The PDK used here is IHP SG13G2 with a modified .lib file: the timing, capacitance and power values were changed, while the .lef, .gds and wire RC files are unchanged. All results below are for the modified .lib, and differ from what the original PDK gives.

**config.mk**
```make
export PLATFORM = ihp-sg13g2
export DESIGN_NAME = wrrn_arbit
export DESIGN_NICKNAME = d
export VERILOG_FILES = /design/src/rtl/wrrn_arbit.sv
export SDC_FILE = /design/constraint.sdc
export NUM_CORES = 1
export LEC_CHECK = 0
export CORE_UTILIZATION = 35
export DETAILED_ROUTE_END_ITERATION = 16
export DONT_BUFFER_PORTS = 1
export GPL_TIMING_DRIVEN = 0
export LIB_FILES = /design/modified/sg13g2_stdcell_typ_1p20V_25C.lib
export PLACE_DENSITY = 0.51
export SETUP_SLACK_MARGIN = 0.1
export SYNTH_ARGS = -nofsm -noshare
export SYNTH_HDL_FRONTEND = slang
export SYNTH_SLANG_ARGS = --single-unit
```
**constraint.sdc**
```tcl
create_clock -name clk -period 3 [get_ports clk]
set_input_delay 0.3 -clock clk [delete_from_list [all_inputs] [get_ports clk]]
set_output_delay 0.3 -clock clk [all_outputs]
set_load 0.005 [all_outputs]
```
**src/rtl/wrrn_arbit.sv**
```systemverilog
// wrrn_arbit: N-channel weighted round-robin arbiter with per-channel credit counters.
// Define WRR_BURST_EN to keep the pointer on a channel until its credits run out (burst order).
module wrrn_arbit #(
  parameter  int N     = 4,
  parameter  int WT_W  = 5,
  localparam int IDX_W = $clog2(N)
) (
  input  logic              clk,
  input  logic              rst_n,
  input  logic              req_val,
  output logic              req_rdy,
  input  logic [N-1:0]      req,
  input  logic [N*WT_W-1:0] wt,
  input  logic              gnt_busy,
  output logic              gnt_val,
  output logic [N-1:0]      gnt,
  output logic [IDX_W-1:0]  gnt_idx
);

  typedef enum logic {
    IDLE = 1'b0,
    ARB  = 1'b1
  } state_e;

  state_e                      state_q, state_d;
  logic [N-1:0]                req_q, req_d;
  logic [N-1:0][WT_W-1:0]      wt_q, wt_d;
  logic [N-1:0][WT_W-1:0]      cred_q, cred_d;
  logic [IDX_W-1:0]            ptr_q, ptr_d;
  logic                        gnt_val_q, gnt_val_d;
  logic [N-1:0]                gnt_q, gnt_d;
  logic [IDX_W-1:0]            gnt_idx_q, gnt_idx_d;

  logic [N-1:0]                eligible;
  logic [N-1:0]                cred_avail;
  logic [N-1:0]                cand;
  logic                        any_elig;
  logic                        exhausted;
  logic [IDX_W-1:0]            sel;
  logic [IDX_W-1:0]            sel_next;
  logic [WT_W-1:0]             sel_cred;

  // Rotating first-match search starting at ptr. When no eligible channel has
  // credit left the round is exhausted and the search runs over a virtual reload.
  always_comb begin : sel_logic
    logic [IDX_W:0]   pos;
    logic [IDX_W-1:0] pos_i;
    logic             found;
    for (int i = 0; i < N; i++) begin
      eligible[i]   = req_q[i] && (wt_q[i] != '0);
      cred_avail[i] = eligible[i] && (cred_q[i] != '0);
    end
    any_elig  = |eligible;
    exhausted = ~|cred_avail;
    cand      = exhausted ? eligible : cred_avail;

    sel   = '0;
    found = 1'b0;
    for (int k = 0; k < N; k++) begin
      pos = {1'b0, ptr_q} + (IDX_W+1)'(k);
      if (pos >= (IDX_W+1)'(N)) pos = pos - (IDX_W+1)'(N);
      pos_i = pos[IDX_W-1:0];
      if (!found && cand[pos_i]) begin
        found = 1'b1;
        sel   = pos_i;
      end
    end

    // Never underflows: a zero-credit channel is only picked after a reload.
    sel_cred = (exhausted ? wt_q[sel] : cred_q[sel]) - WT_W'(1);
    sel_next = (sel == IDX_W'(N-1)) ? '0 : sel + IDX_W'(1);
  end

  // NOTE: every _d gets its hold value first so no path through the case leaves
  // a variable unassigned, which would otherwise infer a latch.
  always_comb begin : next_logic
    state_d   = state_q;
    req_d     = req_q;
    wt_d      = wt_q;
    cred_d    = cred_q;
    ptr_d     = ptr_q;
    gnt_val_d = 1'b0;
    gnt_d     = gnt_q;
    gnt_idx_d = gnt_idx_q;

    case (state_q)
      IDLE: begin
        if (req_val) begin
          req_d   = req;
          wt_d    = wt;
          state_d = ARB;
        end
      end
      ARB: begin
        if (!any_elig) begin
          state_d = IDLE;
        end else if (!gnt_busy) begin
          gnt_val_d  = 1'b1;
          gnt_d      = '0;
          gnt_d[sel] = 1'b1;
          gnt_idx_d  = sel;
          if (exhausted) cred_d = wt_q;
          cred_d[sel] = sel_cred;
`ifdef WRR_BURST_EN
          ptr_d = (sel_cred != '0) ? sel : sel_next;
`else
          ptr_d = sel_next;
`endif
          state_d = IDLE;
        end
      end
      default: state_d = IDLE;
    endcase
  end

  // NOTE: non-blocking assignments here so every flop samples the pre-edge
  // value of its _d input regardless of statement order.
  always_ff @(posedge clk or negedge rst_n) begin
    if (!rst_n) begin
      state_q   <= IDLE;
      req_q     <= '0;
      wt_q      <= '0;
      cred_q    <= '0;
      ptr_q     <= '0;
      gnt_val_q <= 1'b0;
      gnt_q     <= '0;
      gnt_idx_q <= '0;
    end else begin
      state_q   <= state_d;
      req_q     <= req_d;
      wt_q      <= wt_d;
      cred_q    <= cred_d;
      ptr_q     <= ptr_d;
      gnt_val_q <= gnt_val_d;
      gnt_q     <= gnt_d;
      gnt_idx_q <= gnt_idx_d;
    end
  end

  assign req_rdy = (state_q == IDLE);
  assign gnt_val = gnt_val_q;
  assign gnt     = gnt_q;
  assign gnt_idx = gnt_idx_q;

endmodule

```
**ihp-sg13g2_excerpts/config.mk**
```make
# Excerpt of ihp-sg13g2/config.mk
# The design's config.mk overrides what is set with ?=.
export DONT_USE_CELLS += \
sg13g2_lgcp_1 \
sg13g2_sighold \
sg13g2_slgcp_1 \
sg13g2_dfrbp_2
export IO_PLACER_V ?= Metal2
export IO_PLACER_H ?= Metal3
export MIN_ROUTING_LAYER    ?= Metal2
export MAX_ROUTING_LAYER    ?= Metal5
```
**ihp-sg13g2_excerpts/tech.lef**
```lef
# Excerpt of ihp-sg13g2/lef/sg13g2_tech.lef
LAYER Metal1
  TYPE ROUTING ;
  DIRECTION HORIZONTAL ;
  PITCH 0.42 ;
  WIDTH 0.16 ;
END Metal1
LAYER Metal2
  TYPE ROUTING ;
  DIRECTION VERTICAL ;
  PITCH 0.48 ;
  WIDTH 0.20 ;
END Metal2
LAYER Metal3
  TYPE ROUTING ;
  DIRECTION HORIZONTAL ;
  PITCH 0.42 ;
  WIDTH 0.20 ;
END Metal3
LAYER Metal4
  TYPE ROUTING ;
  DIRECTION VERTICAL ;
  PITCH 0.48 ;
  WIDTH 0.20 ;
END Metal4
LAYER Metal5
  TYPE ROUTING ;
  DIRECTION HORIZONTAL ;
  PITCH 0.42 ;
  WIDTH 0.20 ;
END Metal5
# Excerpt of ihp-sg13g2/lef/sg13g2_stdcell.lef
SITE CoreSite
  CLASS CORE ;
  SIZE 0.48 BY 3.78 ;
END CoreSite
```
**ihp-sg13g2_excerpts/setRC.tcl**
```tcl
# Excerpt of ihp-sg13g2/setRC.tcl
# Resistance in kohm and capacitance in pF, per um of wire. Final timing uses extracted values instead.
set_layer_rc -layer Metal2 -resistance 2.53519E-03 -capacitance 1.69121E-04
set_layer_rc -layer Metal3 -resistance 1.54329E-03 -capacitance 1.82832E-04
set_layer_rc -layer Metal4 -resistance 6.31424E-04 -capacitance 1.66454E-04
set_layer_rc -layer Metal5 -resistance 6.84051E-04 -capacitance 8.57431E-05
set_wire_rc -signal -resistance 2.07259E-03 -capacitance 1.73072E-04
set_wire_rc -clock -resistance 2.48603E-03 -capacitance 1.44812E-04
```
**ihp-sg13g2_excerpts/modified/cells.lib**
```liberty
/* modified .lib: these are not the original PDK's values */
/* An excerpt, not the whole library; the values are the modified ones that the flow read. It holds,
   for a selection of cell families, the type with the most instances after synthesis of run 1. It
   also covers part of the worst setup path after layout of run 1. Some of that path's arcs have
   their delay table, with only the index points near the path's slews and loads. Of an arc's
   conditions, only those that set its delay on the path are kept. The other tables are samples, cut
   to their first index points. Everything else is left out. */
/* /design/modified/sg13g2_stdcell_typ_1p20V_25C.lib (modified) */
library (sg13g2_stdcell_typ_1p20V_25C) {
  delay_model : table_lookup;
  capacitive_load_unit (1,pf);
  leakage_power_unit : "1pW";
  time_unit : "1ns";
  voltage_unit : "1V";
  nom_voltage : 1.2;
  power_lut_template (POWER_7x7ds1) {
    variable_1 : input_transition_time;
    variable_2 : total_output_net_capacitance;
  }
  lu_table_template (TIMING_DELAY_7x7ds1) {
    variable_1 : input_net_transition;
    variable_2 : total_output_net_capacitance;
  }
  power_lut_template (passive_POWER_7x1ds1) {
    variable_1 : input_transition_time;
  }
  cell (sg13g2_a21oi_1) {
    area : 9.072;
    cell_leakage_power : 106.464;
    pin (Y) {
      direction : "output";
      function : "!((A1*A2)+B1)";
    }
    pin (A1) {
      direction : "input";
      capacitance : 0.00274267;
    }
    pin (A2) {
      direction : "input";
      capacitance : 0.00277504;
    }
    pin (B1) {
      direction : "input";
      capacitance : 0.00261924;
    }
  }
  cell (sg13g2_a221oi_1) {
    area : 14.5152;
    pin (Y) {
      direction : "output";
      function : "!((A1*A2)+(B1*B2)+C1)";
      timing () {
        related_pin : "B2";
        timing_sense : negative_unate;
        timing_type : combinational;
        when : "(A1 * !A2 * B1 * !C1)";
        cell_rise (TIMING_DELAY_7x7ds1) {
          index_1 ("0.0186, 0.0966");
          index_2 ("0.001, 0.0234");
          values ( \
            "0.107336, 0.3069", \
            "0.136267, 0.33759" \
          );
        }
      }
    }
    pin (A1) {
      direction : "input";
      capacitance : 0.00269956;
    }
    pin (A2) {
      direction : "input";
      capacitance : 0.00273225;
    }
    pin (B1) {
      direction : "input";
      capacitance : 0.00266132;
    }
    pin (B2) {
      direction : "input";
      capacitance : 0.00274874;
    }
    pin (C1) {
      direction : "input";
      capacitance : 0.00259887;
    }
  }
  cell (sg13g2_and2_1) {
    area : 9.072;
    cell_leakage_power : 155.499;
    pin (X) {
      direction : "output";
      function : "(A*B)";
      timing () {
        related_pin : "A";
        timing_sense : positive_unate;
        timing_type : combinational;
        cell_rise (TIMING_DELAY_7x7ds1) {
          index_1 ("0.0186, 0.0966, 0.174");
          index_2 ("0.001, 0.0234");
          values ( \
            "0.0901646, 0.183712", \
            "0.133943, 0.228813", \
            "0.162671, 0.258665" \
          );
        }
      }
    }
    pin (A) {
      direction : "input";
      capacitance : 0.00188149;
    }
    pin (B) {
      direction : "input";
      capacitance : 0.00187673;
    }
  }
  cell (sg13g2_buf_1) {
    area : 7.2576;
    cell_leakage_power : 145.618;
    pin (X) {
      direction : "output";
      function : "A";
    }
    pin (A) {
      direction : "input";
      capacitance : 0.00224076;
    }
  }
  cell (sg13g2_buf_8) {
    area : 23.5872;
    pin (X) {
      direction : "output";
      function : "A";
      timing () {
        related_pin : "A";
        timing_sense : positive_unate;
        timing_type : combinational;
        cell_fall (TIMING_DELAY_7x7ds1) {
          index_1 ("0.0186, 0.0966, 0.174");
          index_2 ("0.001, 0.1872");
          values ( \
            "0.102757, 0.209592", \
            "0.163323, 0.27213", \
            "0.203647, 0.315982" \
          );
        }
      }
    }
    pin (A) {
      direction : "input";
      capacitance : 0.00848012;
    }
  }
  cell (sg13g2_dfrbpq_1) {
    area : 48.9888;
    cell_leakage_power : 653.46;
    pin (Q) {
      direction : "output";
      function : "IQ";
    }
    pin (CLK) {
      direction : "input";
      capacitance : 0.00193878;
      internal_power () {
        rise_power (passive_POWER_7x1ds1) {
          index_1 ("0.0186, 0.0966");
          values ( \
            "0.00762229, 0.00735574" \
          );
        }
      }
    }
    pin (D) {
      direction : "input";
      capacitance : 0.000993734;
    }
    pin (RESET_B) {
      direction : "input";
      capacitance : 0.00356066;
    }
    ff (IQ,IQN) {
      clear : "RESET_B'";
      clocked_on : "CLK";
      next_state : "D";
    }
  }
  cell (sg13g2_dfrbpq_2) {
    area : 50.8032;
    pin (Q) {
      direction : "output";
      function : "IQ";
      timing () {
        related_pin : "CLK";
        timing_sense : non_unate;
        timing_type : rising_edge;
        cell_fall (TIMING_DELAY_7x7ds1) {
          index_1 ("0.0186, 0.0966, 0.174");
          index_2 ("0.001, 0.0468");
          values ( \
            "0.268542, 0.368962", \
            "0.329041, 0.429345", \
            "0.369798, 0.470094" \
          );
        }
      }
    }
    pin (CLK) {
      direction : "input";
      capacitance : 0.00194534;
    }
    pin (D) {
      direction : "input";
      capacitance : 0.000996296;
    }
    pin (RESET_B) {
      direction : "input";
      capacitance : 0.0035915;
    }
    ff (IQ,IQN) {
      clear : "RESET_B'";
      clocked_on : "CLK";
      next_state : "D";
    }
  }
  cell (sg13g2_inv_1) {
    area : 5.4432;
    cell_leakage_power : 54.1828;
    pin (Y) {
      direction : "output";
      function : "!(A)";
      timing () {
        related_pin : "A";
        timing_sense : negative_unate;
        timing_type : combinational;
        cell_rise (TIMING_DELAY_7x7ds1) {
          index_1 ("0.0186, 0.0966, 0.174");
          index_2 ("0.001, 0.0234");
          values ( \
            "0.0318753, 0.13159", \
            "0.0617418, 0.197437", \
            "0.0766619, 0.249597" \
          );
        }
      }
    }
    pin (A) {
      direction : "input";
      capacitance : 0.00298215;
    }
  }
  cell (sg13g2_mux2_1) {
    area : 18.144;
    cell_leakage_power : 234.022;
    pin (X) {
      direction : "output";
      function : "(!S*A0)+(S*A1)";
      timing () {
        related_pin : "S";
        timing_sense : negative_unate;
        timing_type : combinational;
        when : "(A0 * !A1)";
        cell_fall (TIMING_DELAY_7x7ds1) {
          index_1 ("0.0186, 0.0966");
          index_2 ("0.001, 0.0234, 0.039");
          values ( \
            "0.142765, 0.210825, 0.248035", \
            "0.177152, 0.245137, 0.282473" \
          );
        }
      }
      internal_power () {
        related_pin : "S";
        rise_power (POWER_7x7ds1) {
          index_1 ("0.0186, 0.0966");
          index_2 ("0.001, 0.0234, 0.039");
          values ( \
            "0.00698911, 0.00728217, 0.00730335", \
            "0.00691878, 0.00719698, 0.00724195" \
          );
        }
      }
    }
    pin (A0) {
      direction : "input";
      capacitance : 0.00294738;
    }
    pin (A1) {
      direction : "input";
      capacitance : 0.00305769;
    }
    pin (S) {
      direction : "input";
      capacitance : 0.00535333;
    }
  }
  cell (sg13g2_nand2_1) {
    area : 7.2576;
    cell_leakage_power : 81.2456;
    pin (Y) {
      direction : "output";
      function : "!(A*B)";
    }
    pin (A) {
      direction : "input";
      capacitance : 0.00265506;
    }
    pin (B) {
      direction : "input";
      capacitance : 0.00273987;
    }
  }
  cell (sg13g2_nand3_1) {
    area : 9.072;
    pin (Y) {
      direction : "output";
      function : "!(A*B*C)";
      timing () {
        related_pin : "C";
        timing_sense : negative_unate;
        timing_type : combinational;
        cell_fall (TIMING_DELAY_7x7ds1) {
          index_1 ("0.0186, 0.0966, 0.174");
          index_2 ("0.001, 0.0234, 0.039");
          values ( \
            "0.0571511, 0.192513, 0.285443", \
            "0.0828929, 0.223763, 0.317191", \
            "0.099889, 0.250183, 0.344842" \
          );
        }
      }
    }
    pin (A) {
      direction : "input";
      capacitance : 0.00264939;
    }
    pin (B) {
      direction : "input";
      capacitance : 0.00276873;
    }
    pin (C) {
      direction : "input";
      capacitance : 0.00274084;
    }
  }
  cell (sg13g2_nor2_1) {
    area : 7.2576;
    cell_leakage_power : 124.385;
    pin (Y) {
      direction : "output";
      function : "!(A+B)";
    }
    pin (A) {
      direction : "input";
      capacitance : 0.00237173;
    }
    pin (B) {
      direction : "input";
      capacitance : 0.00227687;
    }
  }
  cell (sg13g2_nor4_2) {
    area : 21.7728;
    pin (Y) {
      direction : "output";
      function : "!(A+B+C+D)";
      timing () {
        related_pin : "B";
        timing_sense : negative_unate;
        timing_type : combinational;
        cell_rise (TIMING_DELAY_7x7ds1) {
          index_1 ("0.0186, 0.0966");
          index_2 ("0.001, 0.0468");
          values ( \
            "0.114914, 0.411706", \
            "0.142314, 0.440541" \
          );
        }
      }
    }
    pin (A) {
      direction : "input";
      capacitance : 0.00449193;
    }
    pin (B) {
      direction : "input";
      capacitance : 0.00445938;
    }
    pin (C) {
      direction : "input";
      capacitance : 0.00442421;
    }
    pin (D) {
      direction : "input";
      capacitance : 0.0043165;
    }
  }
  cell (sg13g2_o21ai_1) {
    area : 9.072;
    cell_leakage_power : 172.23;
    pin (Y) {
      direction : "output";
      function : "!((A1+A2)*B1)";
      timing () {
        related_pin : "A2";
        timing_sense : negative_unate;
        timing_type : combinational;
        cell_fall (TIMING_DELAY_7x7ds1) {
          index_1 ("0.174, 0.3294, 0.6408");
          index_2 ("0.001, 0.0234");
          values ( \
            "0.0986054, 0.258924", \
            "0.118295, 0.319914", \
            "0.138736, 0.411905" \
          );
        }
      }
      internal_power () {
        related_pin : "B1";
        rise_power (POWER_7x7ds1) {
          index_1 ("0.0186, 0.0966, 0.174");
          index_2 ("0.001, 0.0234, 0.039");
          values ( \
            "0.0012083, 0.00157471, 0.00156927", \
            "0.00109887, 0.00140631, 0.00143412", \
            "0.00120466, 0.00130311, 0.00140039" \
          );
        }
      }
    }
    pin (A1) {
      direction : "input";
      capacitance : 0.0023938;
    }
    pin (A2) {
      direction : "input";
      capacitance : 0.00237183;
    }
    pin (B1) {
      direction : "input";
      capacitance : 0.00227884;
    }
  }
  cell (sg13g2_or4_1) {
    area : 14.5152;
    cell_leakage_power : 120.386;
    pin (X) {
      direction : "output";
      function : "(A+B+C+D)";
      timing () {
        related_pin : "A";
        timing_sense : positive_unate;
        timing_type : combinational;
        cell_rise (TIMING_DELAY_7x7ds1) {
          index_1 ("0.0186, 0.0966");
          index_2 ("0.001, 0.0234");
          values ( \
            "0.0574175, 0.116612", \
            "0.0940355, 0.1531" \
          );
        }
      }
    }
    pin (A) {
      direction : "input";
      capacitance : 0.00181149;
    }
    pin (B) {
      direction : "input";
      capacitance : 0.001748;
    }
    pin (C) {
      direction : "input";
      capacitance : 0.00172507;
    }
    pin (D) {
      direction : "input";
      capacitance : 0.0016676;
    }
  }
  cell (sg13g2_xor2_1) {
    area : 14.5152;
    cell_leakage_power : 212.54;
    pin (X) {
      direction : "output";
      function : "(A^B)";
      timing () {
        related_pin : "B";
        timing_sense : non_unate;
        timing_type : combinational;
        cell_rise (TIMING_DELAY_7x7ds1) {
          index_1 ("0.0186, 0.0966");
          index_2 ("0.001, 0.0234, 0.039");
          values ( \
            "0.0594534, 0.216078, 0.322492", \
            "0.0905157, 0.254052, 0.360991" \
          );
        }
      }
    }
    pin (A) {
      direction : "input";
      capacitance : 0.00563036;
    }
    pin (B) {
      direction : "input";
      capacitance : 0.0050329;
    }
  }
}
```
(results with the modified .lib)
Yosys cells after proc, flatten, opt, wreduce, memory -nomap -nowiden

Index checks and enable logic that the tools add are counted.
W data, S select, Z words.

Bits in registers: 54
Output and inout port bits: 8
Word-level logic and storage cells: 105

$add $sub $neg: 9
Magnitude comparators: 10
Equal/unequal tests: 1
Mux-type cells: 42
Bitwise logic cells: 2
Reduce and logical (&&, ||, !) cells: 27

Operators by type and width:

| kind                  | number |
|---|---|
| $mux W20              | 4 |
| $reduce_bool A5 Y1    | 8 |
| $bmux W5 S2           | 2 |
| $bwmux W20            | 1 |
| $mux W5               | 4 |
| $mux W2               | 9 |
| $lt A2 B3 Y1 const B  | 5 |
| $mux W1               | 14 |
| $logic_and A1 B1 Y1   | 12 |
| $demux W5 S2          | 1 |
| $ge A3 B3 Y1 const B  | 3 |
| $bmux W1 S2           | 4 |
| $reduce_or A4 Y1      | 2 |
| $sub A2 B1 Y2 const B | 4 |
| $add A2 B2 Y3 const B | 2 |
| $sub A5 B1 Y5 const B | 1 |
| $mux W4               | 1 |
| $add A2 B1 Y3 const B | 1 |
| $ge A2 B3 Y1 const B  | 1 |
| $logic_not A1 Y1      | 3 |
| $reduce_and A3 Y1     | 1 |
| $add A2 B1 Y2 const B | 1 |
| $demux W1 S2          | 1 |
| $eq A2 B2 Y1 const B  | 1 |
| 4 further kinds       | 5 |

Depth between registers and ports, before layout

Gate-level depths: netlist of run 1.

Depth in word-level cells: 22
Depth in mapped cells: 13

Worst setup path after synthesis of run 1

OpenSTA, ideal clock, no wires.

Path kind: flip-flop to flip-flop
From: register wt_q[7] in the netlist's numbering
To: register cred_q[12] in the netlist's numbering
Arrival time: 2198 ps
Data required time: 2792 ps
Path slack: 594 ps
Stages on the path, launching flop included: 14
Path buffers: 3
Cell sequence: dfrbpq_1 -> nor4_2 -> a221oi_1 -> buf_2 -> or4_1 -> and2_1 -> buf_4 -> a21o_1 -> a21oi_2 -> mux2_1 -> o21ai_1 -> buf_2 -> xor2_1 -> o21ai_1

Word-level cells in the longest chain between the ends: 22
Elaborated cells between the ends (all ways): 44

Ends and longest elaborated chain:

| item                                                                 | RTL line | source |
|---|---|---|
| start, declared                                                      | 27       | `logic [N-1:0][WT_W-1:0] wt_q, wt_d;` |
| start signal, assigned                                               | 131      | `wt_q <= wt_d;` |
| $reduce_bool A5 Y1                                                   | 50       | `eligible[i] = req_q[i] && (wt_q[i] != '0);` |
| $logic_and A1 B1 Y1                                                  | 50       |  |
| $logic_and A1 B1 Y1                                                  | 51       | `cred_avail[i] = eligible[i] && (cred_q[i] != '0);` |
| $reduce_or A4 Y1                                                     | 54       | `exhausted = ~\|cred_avail;` |
| $mux W4                                                              | 55       | `cand = exhausted ? eligible : cred_avail;` |
| $bmux W1 S2                                                          | 63       | `if (!found && cand[pos_i]) begin` |
| $mux W1 (implied by the code)                                        | 63       |  |
| $mux W1                                                              | 63       |  |
| [... 6 more ...]                                                     | --       |  |
| $logic_not A1 Y1                                                     | 63       |  |
| $logic_and A1 B1 Y1                                                  | 63       |  |
| $mux W2                                                              | 63       |  |
| $bmux W5 S2, or another cell as far along                            | 70       | `sel_cred = (exhausted ? wt_q[sel] : cred_q[sel]) - WT_W'(1);` |
| $mux W5 (implied by the code) or $logic_and A1 B1 Y1 (tied branches) | 70, 103  |  |
| $mux W5, on equally long branches                                    | 70, 103  |  |
| $sub A5 B1 Y5 or $demux W5 S2 (tied branches)                        | 70, 103  |  |
| $bwmux W20                                                           | 103      | `cred_d[sel] = sel_cred;` |
| end signal, assigned                                                 | 132      | `cred_q <= cred_d;` |
| end, declared                                                        | 28       | `logic [N-1:0][WT_W-1:0] cred_q, cred_d;` |

Parallel ways exist; a longest one is shown, timed or not. The select of a mux whose other input is x is not followed.
A chain may end at the register's enable or synchronous reset.

Worst setup path after layout of run 1

From: register wt_q[6] in the netlist's numbering
To: register cred_q[2] in the netlist's numbering

Same word-level chain as after synthesis.

Use of the excerpt's cells after synthesis of run 1

Instances and area:

| cell type                     | number | area (um2) |
|---|---|---|
| dfrbpq_1                      | 54     | 2645.4 |
| o21ai_1                       | 48     | 435.5 |
| nand2_1                       | 37     | 268.5 |
| a21oi_1                       | 32     | 290.3 |
| mux2_1                        | 23     | 417.3 |
| inv_1                         | 22     | 119.8 |
| a221oi_1                      | 13     | 188.7 |
| and2_1                        | 13     | 117.9 |
| nor2_1                        | 12     | 87.1 |
| buf_1                         | 11     | 79.8 |
| nand3_1                       | 8      | 72.6 |
| nor4_2                        | 7      | 152.4 |
| or4_1                         | 6      | 87.1 |
| buf_8                         | 1      | 23.6 |
| xor2_1                        | 1      | 14.5 |
| types not in the excerpt (17) | 86     | 989.9 |
| all cells                     | 374    | 5990.4 |

Slew, load and delay along the final worst setup path of run 1

Loads are pin plus wire capacitance. Wire resistance can move a delay away from a plain table lookup.

Path kind: flip-flop to flip-flop
Launch clock arrival: 0.4161 ns

Arc by arc:

| cell type | timing arc | edge in and out | input wire delay (ns) | slew at the input (ns) | load (pF) | cell delay (ns) |
|---|---|---|---|---|---|---|
| dfrbpq_2  | CLK -> Q   | rise -> fall    | 0.0000                | 0.0779                 | 0.0098    | 0.3339 |
| nor4_2    | B -> Y     | fall -> rise    | 0.0001                | 0.0465                 | 0.0188    | 0.2401 |
| a221oi_1  | A2 -> Y    | rise -> fall    | 0.0005                | 0.2270                 | 0.0047    | 0.1444 |
| buf_2     | A -> X     | fall -> fall    | 0.0001                | 0.0991                 | 0.0150    | 0.1911 |
| buf_8     | A -> X     | fall -> fall    | 0.0002                | 0.0603                 | 0.0321    | 0.1530 |
| nor4_2    | B -> Y     | fall -> rise    | 0.0006                | 0.0458                 | 0.0294    | 0.3083 |
| buf_8     | A -> X     | rise -> rise    | 0.0008                | 0.3203                 | 0.0262    | 0.2650 |
| buf_16    | A -> X     | rise -> rise    | 0.0004                | 0.0649                 | 0.0645    | 0.1482 |
| mux2_1    | S -> X     | rise -> fall    | 0.0007                | 0.0504                 | 0.0126    | 0.1919 |
| a221oi_1  | B2 -> Y    | fall -> rise    | 0.0003                | 0.0653                 | 0.0069    | 0.1776 |
| nand3_1   | C -> Y     | rise -> fall    | 0.0001                | 0.1524                 | 0.0162    | 0.1952 |
| buf_8     | A -> X     | fall -> fall    | 0.0003                | 0.1589                 | 0.0208    | 0.2076 |
| xor2_1    | B -> X     | fall -> rise    | 0.0005                | 0.0468                 | 0.0317    | 0.2866 |
| o21ai_1   | A2 -> Y    | rise -> fall    | 0.0003                | 0.3320                 | 0.0029    | 0.1360 |

Arrival time: 3.3998 ns
Data required time: 3.2095 ns
Path slack: -0.1903 ns

(results with the modified .lib)
==> flow_summary.yaml, run 1 <==
run_status:
  outcome: "complete, but fails checks"
  violations: "negative setup slack"
finish:
  nets: 475
  layout-drive-gt1-share: 0.125
  syn2layout_area_growth_pct: 18.4
  finalInstanceArea_mm2: 0.00709
  fill_cells: 1052
  diodes: 0
floorplanning:
  row_count: 34
  die_x_um: 166
  start_util: 0.357
  taps: 0
  coreArea_mm2: 0.0168
  io_pins: 36
  fp.dieH_um: 166
  die_area_mm2: 0.0275
clock_network:
  path_clk_slew_ns: 0.08
  cts_buffers: 9
  clock_latency_ns: 0.42
  cts_max_level: 3
  cts_root_buf: "buf_4"
  cts_sinks: 54
  max-clock-path-buffers: 2
  cts_tree: "done"
synth:
  syn_nets: 402
  syn_inst: 374
  ys_ff_latch: 54
  synth-seq-area-share: 0.442
  synth_mux_area_frac: 0.0760
  avgSynthCellArea_um2: 16.0
  synth_compound_area_frac: 0.232
  synth_comb_area_leader: "compound AO/OA/AOI/OAI gates"
  synth_simple_gate_area_share: 0.194
  synth_cell_types: 32
  synth_xor_area_frac: 0.00242
  syn-cell-area_mm2: 0.00599
  yosys_warnings: 1
grt:
  grt_max_degree: 55
  grt.busiest_layer: "Metal2"
  antenna_found_initial: 0
  grtUsageTotal: 0.0719
  use_metal2: 0.177
  global_route.usage.metal4: 0.00164
  grt_use_metal3: 0.116
  grt_pass1_wl_um: 22300
  grt_pass1_vias: 3194
  overflow: 0
routing:
  drtPass1Iterations: 4
  drc: 0
  ant_nets: 0
  drt-total-wl_um: 14400
  wl_per_cell_um: 32.2
  vias: 3083
  vias_per_cell: 6.90
  drtIter0Drc: 233
critical_path:
  worstPathArrival_ns: 3.40
  startpoint_type: "flop"
  critPathRequiredTime_ns: 3.21
  cp-startpoint: "wt_q[6]"
  critPathKind: "reg -> reg"
  r2r_cells: 13
  worstPathMaxFanout: 8
  end_kind: "flop"
  r2r-end: "cred_q[2]"
  reg2reg_slack_ns: -0.19
  reg2reg_from: "wt_q[6]"
sta:
  relSlewSlack: 0.825
  skew_ns: 0.00804
  post-route-period-util: 1.06
  setup_viol: 11
  grt_setup_unrepaired: "true"
  setup_slack_ns: -0.190
  drv_fanout: 0
  maxSlewViolCount: 0
  fin_crit_ns: 3.19
  hold_viol: 0
  fmax_ghz: 0.313
  worst_pin_slew_ns: 0.438
placement:
  port_buffers: 0
  placed_cell_area_mm2: 0.00610
  gp_congestion: 0.459
  hpwl_um: 10800
worst_hold_path:
  hold_path.class: "in -> async"
flow_run:
  maxCapViolCount: 0
[worst max-delay path, stage by stage (launching register included)]
cell	delay (ns)
dfrbpq_2	0.33
nor4_2	0.24
a221oi_1	0.14
buf_2	0.19
buf_8	0.15
nor4_2	0.31
buf_8	0.27
buf_16	0.15
mux2_1	0.19
a221oi_1	0.18
nand3_1	0.20
buf_8	0.21
xor2_1	0.29
o21ai_1	0.14
[kinds of logic (layout without fill, tap and decap cells)]
family                    Yosys count  count (layout)
AOI/OAI and AO/OA                 133             133
and+or+nand+nor                   118             118
DFF                                54              54
buffers and inverters              44             117
muxes                              24              24
xor gates and xnor gates            1               1
[how the worst max path moves through the flow]
stage | to | slack (ns) | cells past startpoint
final | cred_q[2] | -0.19 | 13
after global placement | cred_q[4] | -0.35 | 10
after CTS | cred_q[2] | -0.23 | 14
after detailed placement | cred_q[7] | -1.11 | 14
after global routing | cred_q[2] | -0.36 | 17
after floorplan | cred_q[12] | 0.59 | 13
[synth_stat cells]
cell type | n | area (um2)
a21o_1 | 19 | 241
a21oi_1 | 32 | 290
a21oi_2 | 1 | 14.5
a221oi_1 | 13 | 189
a22oi_1 | 20 | 217
and2_1 | 13 | 118
and3_1 | 3 | 38.1
and4_1 | 1 | 14.5
buf_1 | 11 | 79.8
buf_2 | 8 | 72.6
buf_4 | 2 | 29.0
buf_8 | 1 | 23.6
dfrbpq_1 | 54 | 2650
inv_1 | 22 | 120
mux2_1 | 23 | 417
mux4_1 | 1 | 38.1
nand2_1 | 37 | 269
nand2b_1 | 5 | 45.4
nand3_1 | 8 | 72.6
nand3b_1 | 3 | 38.1
nand4_1 | 1 | 10.9
nor2_1 | 12 | 87.1
nor2b_1 | 5 | 45.4
nor3_1 | 5 | 45.4
nor3_2 | 2 | 32.7
nor4_1 | 1 | 10.9
nor4_2 | 7 | 152
o21ai_1 | 48 | 435
or2_1 | 5 | 45.4
or3_1 | 4 | 50.8
or4_1 | 6 | 87.1
xor2_1 | 1 | 14.5
[per-layer routing]
layer   routed length (um)  up-vias
Metal3                6430       71
Metal2                7560     1454
Metal1                   -     1558
Metal4                 425        0
Metal5                   0        -
[area by class of cell]
class / count / area [um2] / share of cell area
Sequential cell: 54 / 2650 / 0.374
Inverter: 22 / 120 / 0.0169
Timing Repair Buffer: 65 / 922 / 0.130
Multi-Input combinational cell: 276 / 3070 / 0.433
Clock buffer: 11 / 145 / 0.0205
Buffer: 19 / 183 / 0.0258
[flip-flops by register name, indices dropped and copies added (netlist names)]
name	cells
cred_q	20
wt_q	20
gnt	4
req_q	4
gnt_idx	2
ptr_q	2
gnt_val	1
state_q	1
[layout by cell type (no fill, tap or decap), types with 13 or more instances in the layout]
master,n
a21o_1,19
a21oi_1,29
a221oi_1,13
a22oi_1,20
and2_1,13
buf_1,35
buf_2,13
dfrbpq_1,49
dlygate4sd3_1,27
inv_1,22
mux2_1,23
nand2_1,35
o21ai_1,48
[what timing repair did]
item / CTS / global route
cloned: 0 / 0
setup endpoints to repair: 18 / 24
pin swaps: 18 / 14
resized for setup: 36 / 8
setup buffers: 13 / 11
hold buffers: 22 / 5
hold endpoints to repair: 22 / 5
[per-stage QoR]
step	setup WS [ns]	utilization	std cells	setup TNS [ns]	hold slack, ns
floorplan	0.594	-	374	0	0.406
global placement	-0.353	0.357	374	-3.44	0.429
detailed placement	-1.11	0.364	389	-13.60	0.431
CTS	-0.235	0.413	435	-1.37	0.000938
global route	-0.364	0.423	447	-4.15	0.00409
finish	-0.190	0.423	447	-1.35	0.0362
Power of run 1 is not shown: default switching activity piles up to over one toggle a cycle in this logic, so the estimate is an artifact.
==> run 2, diff against run 1 <==
--- a/config.mk
+++ b/config.mk
@@ -10,7 +10,7 @@
 export DONT_BUFFER_PORTS = 1
 export GPL_TIMING_DRIVEN = 0
 export LIB_FILES = /design/modified/sg13g2_stdcell_typ_1p20V_25C.lib
-export PLACE_DENSITY = 0.51
+export PLACE_DENSITY = 0.56
 export SETUP_SLACK_MARGIN = 0.1
 export SYNTH_ARGS = -nofsm -noshare
 export SYNTH_HDL_FRONTEND = slang
(results with the modified .lib)
==> flow_summary.yaml, run 2 (synthesized netlist as in run 1, its figures left out) <==
run_status:
  outcome: "complete, but fails checks"
  violations: "max-fanout violations, negative setup slack"
routing:
  wl_per_cell_um: 31.4
  drtIter0Drc: 217
  drc: 0
  vias: 3085
  wl_metal2_um: 7320
  wl_metal3_um: 6140
  drtPass1Iterations: 4
  vias_per_cell: 6.90
  drt-total-wl_um: 14000
  wl_metal4_um: 572
  ant_nets: 0
clock_network:
  cts_sinks: 54
  clock_latency_ns: 0.43
  path_clk_slew_ns: 0.08
  cts_root_buf: "buf_4"
  cts_tree: "done"
  max-clock-path-buffers: 2
  cts_max_level: 3
  cts_buffers: 9
sta:
  maxSlewViolCount: 0
  setup_slack_ns: -0.190
  relSlewSlack: 0.739
  hold_viol: 0
  drv_fanout: 1
  skew_ns: 0.0134
  fin_crit_ns: 3.19
  worst_pin_slew_ns: 0.654
  fmax_ghz: 0.313
  grt_setup_unrepaired: "true"
  post-route-period-util: 1.06
  setup_viol: 12
finish:
  most-common-layout-cells: "50 x dfrbpq_1, 48 x o21ai_1, 35 x nand2_1, 31 x buf_1, 31 x dlygate4sd3_1"
  syn2layout_area_growth_pct: 19.0
  nets: 475
  final_common_cell: "dfrbpq_1"
  layout-drive-gt1-share: 0.121
  fill_cells: 1041
  largestRegisters: "cred_q x20, wt_q x20"
  diodes: 0
  postLayoutCoreUtil: 0.425
floorplanning:
  io_pins: 36
  die_x_um: 166
  coreArea_mm2: 0.0168
  die_area_mm2: 0.0275
  fp.dieH_um: 166
  start_util: 0.357
  row_count: 34
  taps: 0
grt:
  grt_pass1_vias: 3006
  grt_max_degree: 55
  grtUsageTotal: 0.0673
  overflow: 0
  antenna_found_initial: 0
  grt_pass1_wl_um: 20900
flow_run:
  maxCapViolCount: 0
placement:
  port_buffers: 0
  gp_congestion: 0.463
  hpwl_um: 10500
critical_path:
  worstPathMaxFanout: 8
  worstPathArrival_ns: 3.42
  startpoint_type: "flop"
  critPathRequiredTime_ns: 3.23
  end_kind: "flop"
  critPathKind: "reg -> reg"
worst_hold_path:
  hold_path.class: "in -> async"
[run 2: final timing paths]
kind	startpoint	end	slack, ns	cells past startpoint
max in group asynchronous	rst_n	wt_q[18]	1.64	1
worst min-delay path	rst_n	gnt[2]	0.02	0
worst max-delay path	cred_q[8]	cred_q[12]	-0.19	14
min in group clk	req_val	wt_q[10]	0.34	3
worst max register to register	cred_q[8]	cred_q[12]	-0.19	14
worst min register to register	cred_q[10]	cred_q[10]	0.48	2
[run 2: final cells by class]
type | instances | area, um2 | share of cell area
clock buffers | 11 | 145 | 0.0204
inverters | 22 | 120 | 0.0168
multi-input cells | 276 | 3060 | 0.429
repair buffers | 63 | 954 | 0.134
plain buffers | 21 | 198 | 0.0277
flip-flops and latches | 54 | 2650 | 0.372
[run 2: through the flow]
| step | hold slack (ns) | cells | setup TNS [ns] | worst slack, ns | instance area (um2) |
|---|---|---|---|---|---|
| final | 0.0183 | 447 | -1.41 | -0.190 | 7130 |
| after global routing | -0.00287 | 447 | -3.98 | -0.379 | 7130 |
| after CTS | 0.00231 | 433 | -0.846 | -0.176 | 6850 |
| after detailed placement | 0.437 | 389 | -11.47 | -0.958 | 6100 |
| after global placement | 0.431 | 374 | -2.36 | -0.264 | 5990 |
| after floorplan | 0.406 | 374 | 0 | 0.594 | 5990 |
[run 2: worst max-delay path, stage by stage (launching register included)]
cell	delay [ns]
dfrbpq_1	0.35
nor4_2	0.25
a221oi_1	0.13
buf_2	0.19
buf_8	0.15
nor4_2	0.29
buf_8	0.26
buf_16	0.15
mux2_1	0.18
a221oi_1	0.16
nand3_1	0.11
buf_2	0.18
buf_8	0.15
xor2_1	0.28
o21ai_1	0.15
[run 2: per-layer routing]
metal   global-route usage  vias to the layer above  share of wire
Metal3               0.102                       91           0.44
Metal1                   -                     1551              -
Metal4                   0                        0          0.041
Metal2               0.176                     1443           0.52
Metal5                   0                        -              0
[run 2: repair_timing]
item                                    in CTS  in global routing
gates resized for setup                     28                 13
pin swaps                                   14                 19
hold buffers                                22                  9
endpoints found under the setup margin      19                 17
setup buffers                               11                  7
gates cloned                                 0                  0
hold endpoints to repair                    22                  5
Power of run 2 is left out for the same reason.
==> run 3, diff against run 2 <==
--- a/config.mk
+++ b/config.mk
@@ -5,12 +5,13 @@
 export SDC_FILE = /design/constraint.sdc
 export NUM_CORES = 1
 export LEC_CHECK = 0
-export CORE_UTILIZATION = 35
+export CORE_UTILIZATION = 50
 export DETAILED_ROUTE_END_ITERATION = 16
 export DONT_BUFFER_PORTS = 1
 export GPL_TIMING_DRIVEN = 0
 export LIB_FILES = /design/modified/sg13g2_stdcell_typ_1p20V_25C.lib
-export PLACE_DENSITY = 0.56
+export PLACE_DENSITY = 0.73
+export REMOVE_ABC_BUFFERS = 1
 export SETUP_SLACK_MARGIN = 0.1
 export SYNTH_ARGS = -nofsm -noshare
 export SYNTH_HDL_FRONTEND = slang
(results with the modified .lib)
==> flow_summary.yaml, run 3 (synthesized netlist as in run 1, its figures left out) <==
routing:
  vias: 3252
  drtPass1Iterations: 5
  drc: 0
  drtIter0Drc: 253
  wl_per_cell_um: 27.9
  ant_nets: 0
  drt-total-wl_um: 13100
  vias_per_cell: 6.92
grt:
  grtUsageTotal: 0.0805
  grt_max_degree: 55
  grt_pass1_wl_um: 19400
  overflow: 0
  antenna_found_initial: 0
  grt_pass1_vias: 2992
critical_path:
  startpoint_type: "flop"
  worstPathArrival_ns: 3.18
  r2r_cells: 13
  cp-startpoint: "wt_q[5]"
  critPathRequiredTime_ns: 3.22
  critPathKind: "reg -> reg"
  worstPathMaxFanout: 4
  r2r-end: "cred_q[17]"
  reg2reg_slack_ns: 0.04
  end_kind: "flop"
  reg2reg_from: "wt_q[5]"
sta:
  post-route-period-util: 0.986
  setup_slack_ns: 0.0430
  fin_crit_ns: 2.96
  fmax_ghz: 0.338
  maxSlewViolCount: 0
  drv_fanout: 1
  worst_pin_slew_ns: 0.790
  hold_viol: 0
  grt_setup_unrepaired: "true"
  skew_ns: 0.0171
  setup_viol: 0
  relSlewSlack: 0.685
floorplanning:
  io_pins: 36
  fp.dieH_um: 144
  die_x_um: 144
  coreArea_mm2: 0.0115
  start_util: 0.520
  taps: 0
  row_count: 28
  die_area_mm2: 0.0209
clock_network:
  cts_buffers: 9
  cts_root_buf: "buf_4"
  max-clock-path-buffers: 2
  cts_tree: "done"
  clock_latency_ns: 0.43
  cts_sinks: 54
  cts_max_level: 3
  path_clk_slew_ns: 0.08
placement:
  port_buffers: 0
  gp_congestion: 0.459
  dp_slack_ns: -0.462
  hpwl_um: 8900
finish:
  layout-drive-gt1-share: 0.157
  syn2layout_area_growth_pct: 19.8
  nets: 498
  diodes: 0
  most-common-layout-cells: "63 x buf_1, 48 x o21ai_1, 35 x nand2_1, 31 x dfrbpq_1, 29 x a21oi_1"
  final_common_cell: "buf_1"
  largestRegisters: "cred_q x20, wt_q x20"
flow_run:
  maxCapViolCount: 0
run_status:
  outcome: "complete, but fails checks"
  violations: "max-fanout violations"
worst_hold_path:
  hold_path.class: "in -> async"
-- run 3: changes by cell type in the layout (fill, tap and decap cells not counted), moves of 3 or more --
cell	previous run	this run
buf_1	31	63
buf_16	3	0
buf_4	13	9
inv_1	22	19
dfrbpq_2	4	23
dlygate4sd3_1	31	27
dfrbpq_1	50	31
-- run 3: critical path: stages (launching register included) --
cell      delay (ns)
dfrbpq_2        0.34
nor4_2          0.17
a221oi_1        0.15
buf_2           0.21
buf_1           0.15
or4_1           0.24
a221oi_1        0.28
buf_2           0.25
nor2b_1         0.17
nor3_2          0.09
nand3_1         0.09
buf_8           0.16
xor2_1          0.30
o21ai_1         0.17
-- run 3: what timing repair did --
action,in CTS,in global routing
gates resized for setup,32,28
pin swaps,15,30
setup endpoints to repair,16,18
hold endpoints to repair,11,36
setup buffers,31,33
hold buffers,11,16
-- run 3: how the worst max path moves through the flow --
stage | endpoint | cells after the start
6_report | cred_q[17] | 13
5_1_grt | cred_q[12] | 13
4_1_cts | cred_q[17] | 13
3_5_place_dp | cred_q[17] | 14
3_3_place_gp | cred_q[17] | 8
2_1_floorplan | cred_q[17] | 8
-- run 3: layout make-up --
class | count | area (um2)
multi-input combinational | 276 | 3070
clock buffer | 11 | 145
sequential | 54 | 2690
inverter | 22 | 132
fill | 574 | 4360
timing repair buffer | 107 | 1140
-- run 3: through the flow --
| stage | area [um2] | instances | util | TNS [ns] | hold slack, ns |
|---|---|---|---|---|---|
| 6_report | 7180 | 470 | 0.622 | 0 | 0.0190 |
| 5_1_grt | 7180 | 470 | 0.622 | -0.316 | 0.0000304 |
| 4_1_cts | 6620 | 425 | 0.574 | 0 | 0.00235 |
| 3_5_place_dp | 5940 | 373 | 0.515 | -3.68 | 0.431 |
| 3_3_place_gp | 5790 | 352 | 0.502 | -3.78 | 0.428 |
| 2_1_floorplan | 5790 | 352 | - | 0 | 0.406 |
-- run 3: metal layers --
| layer | wire (um) | vias up | track usage |
|---|---|---|---|
| Metal5 | 12 | - | 0 |
| Metal1 | - | 1603 | - |
| Metal2 | 6510 | 1453 | 0.205 |
| Metal4 | 1080 | 6 | 0.00657 |
| Metal3 | 5540 | 190 | 0.122 |
Power of run 3 is left out for the same reason.
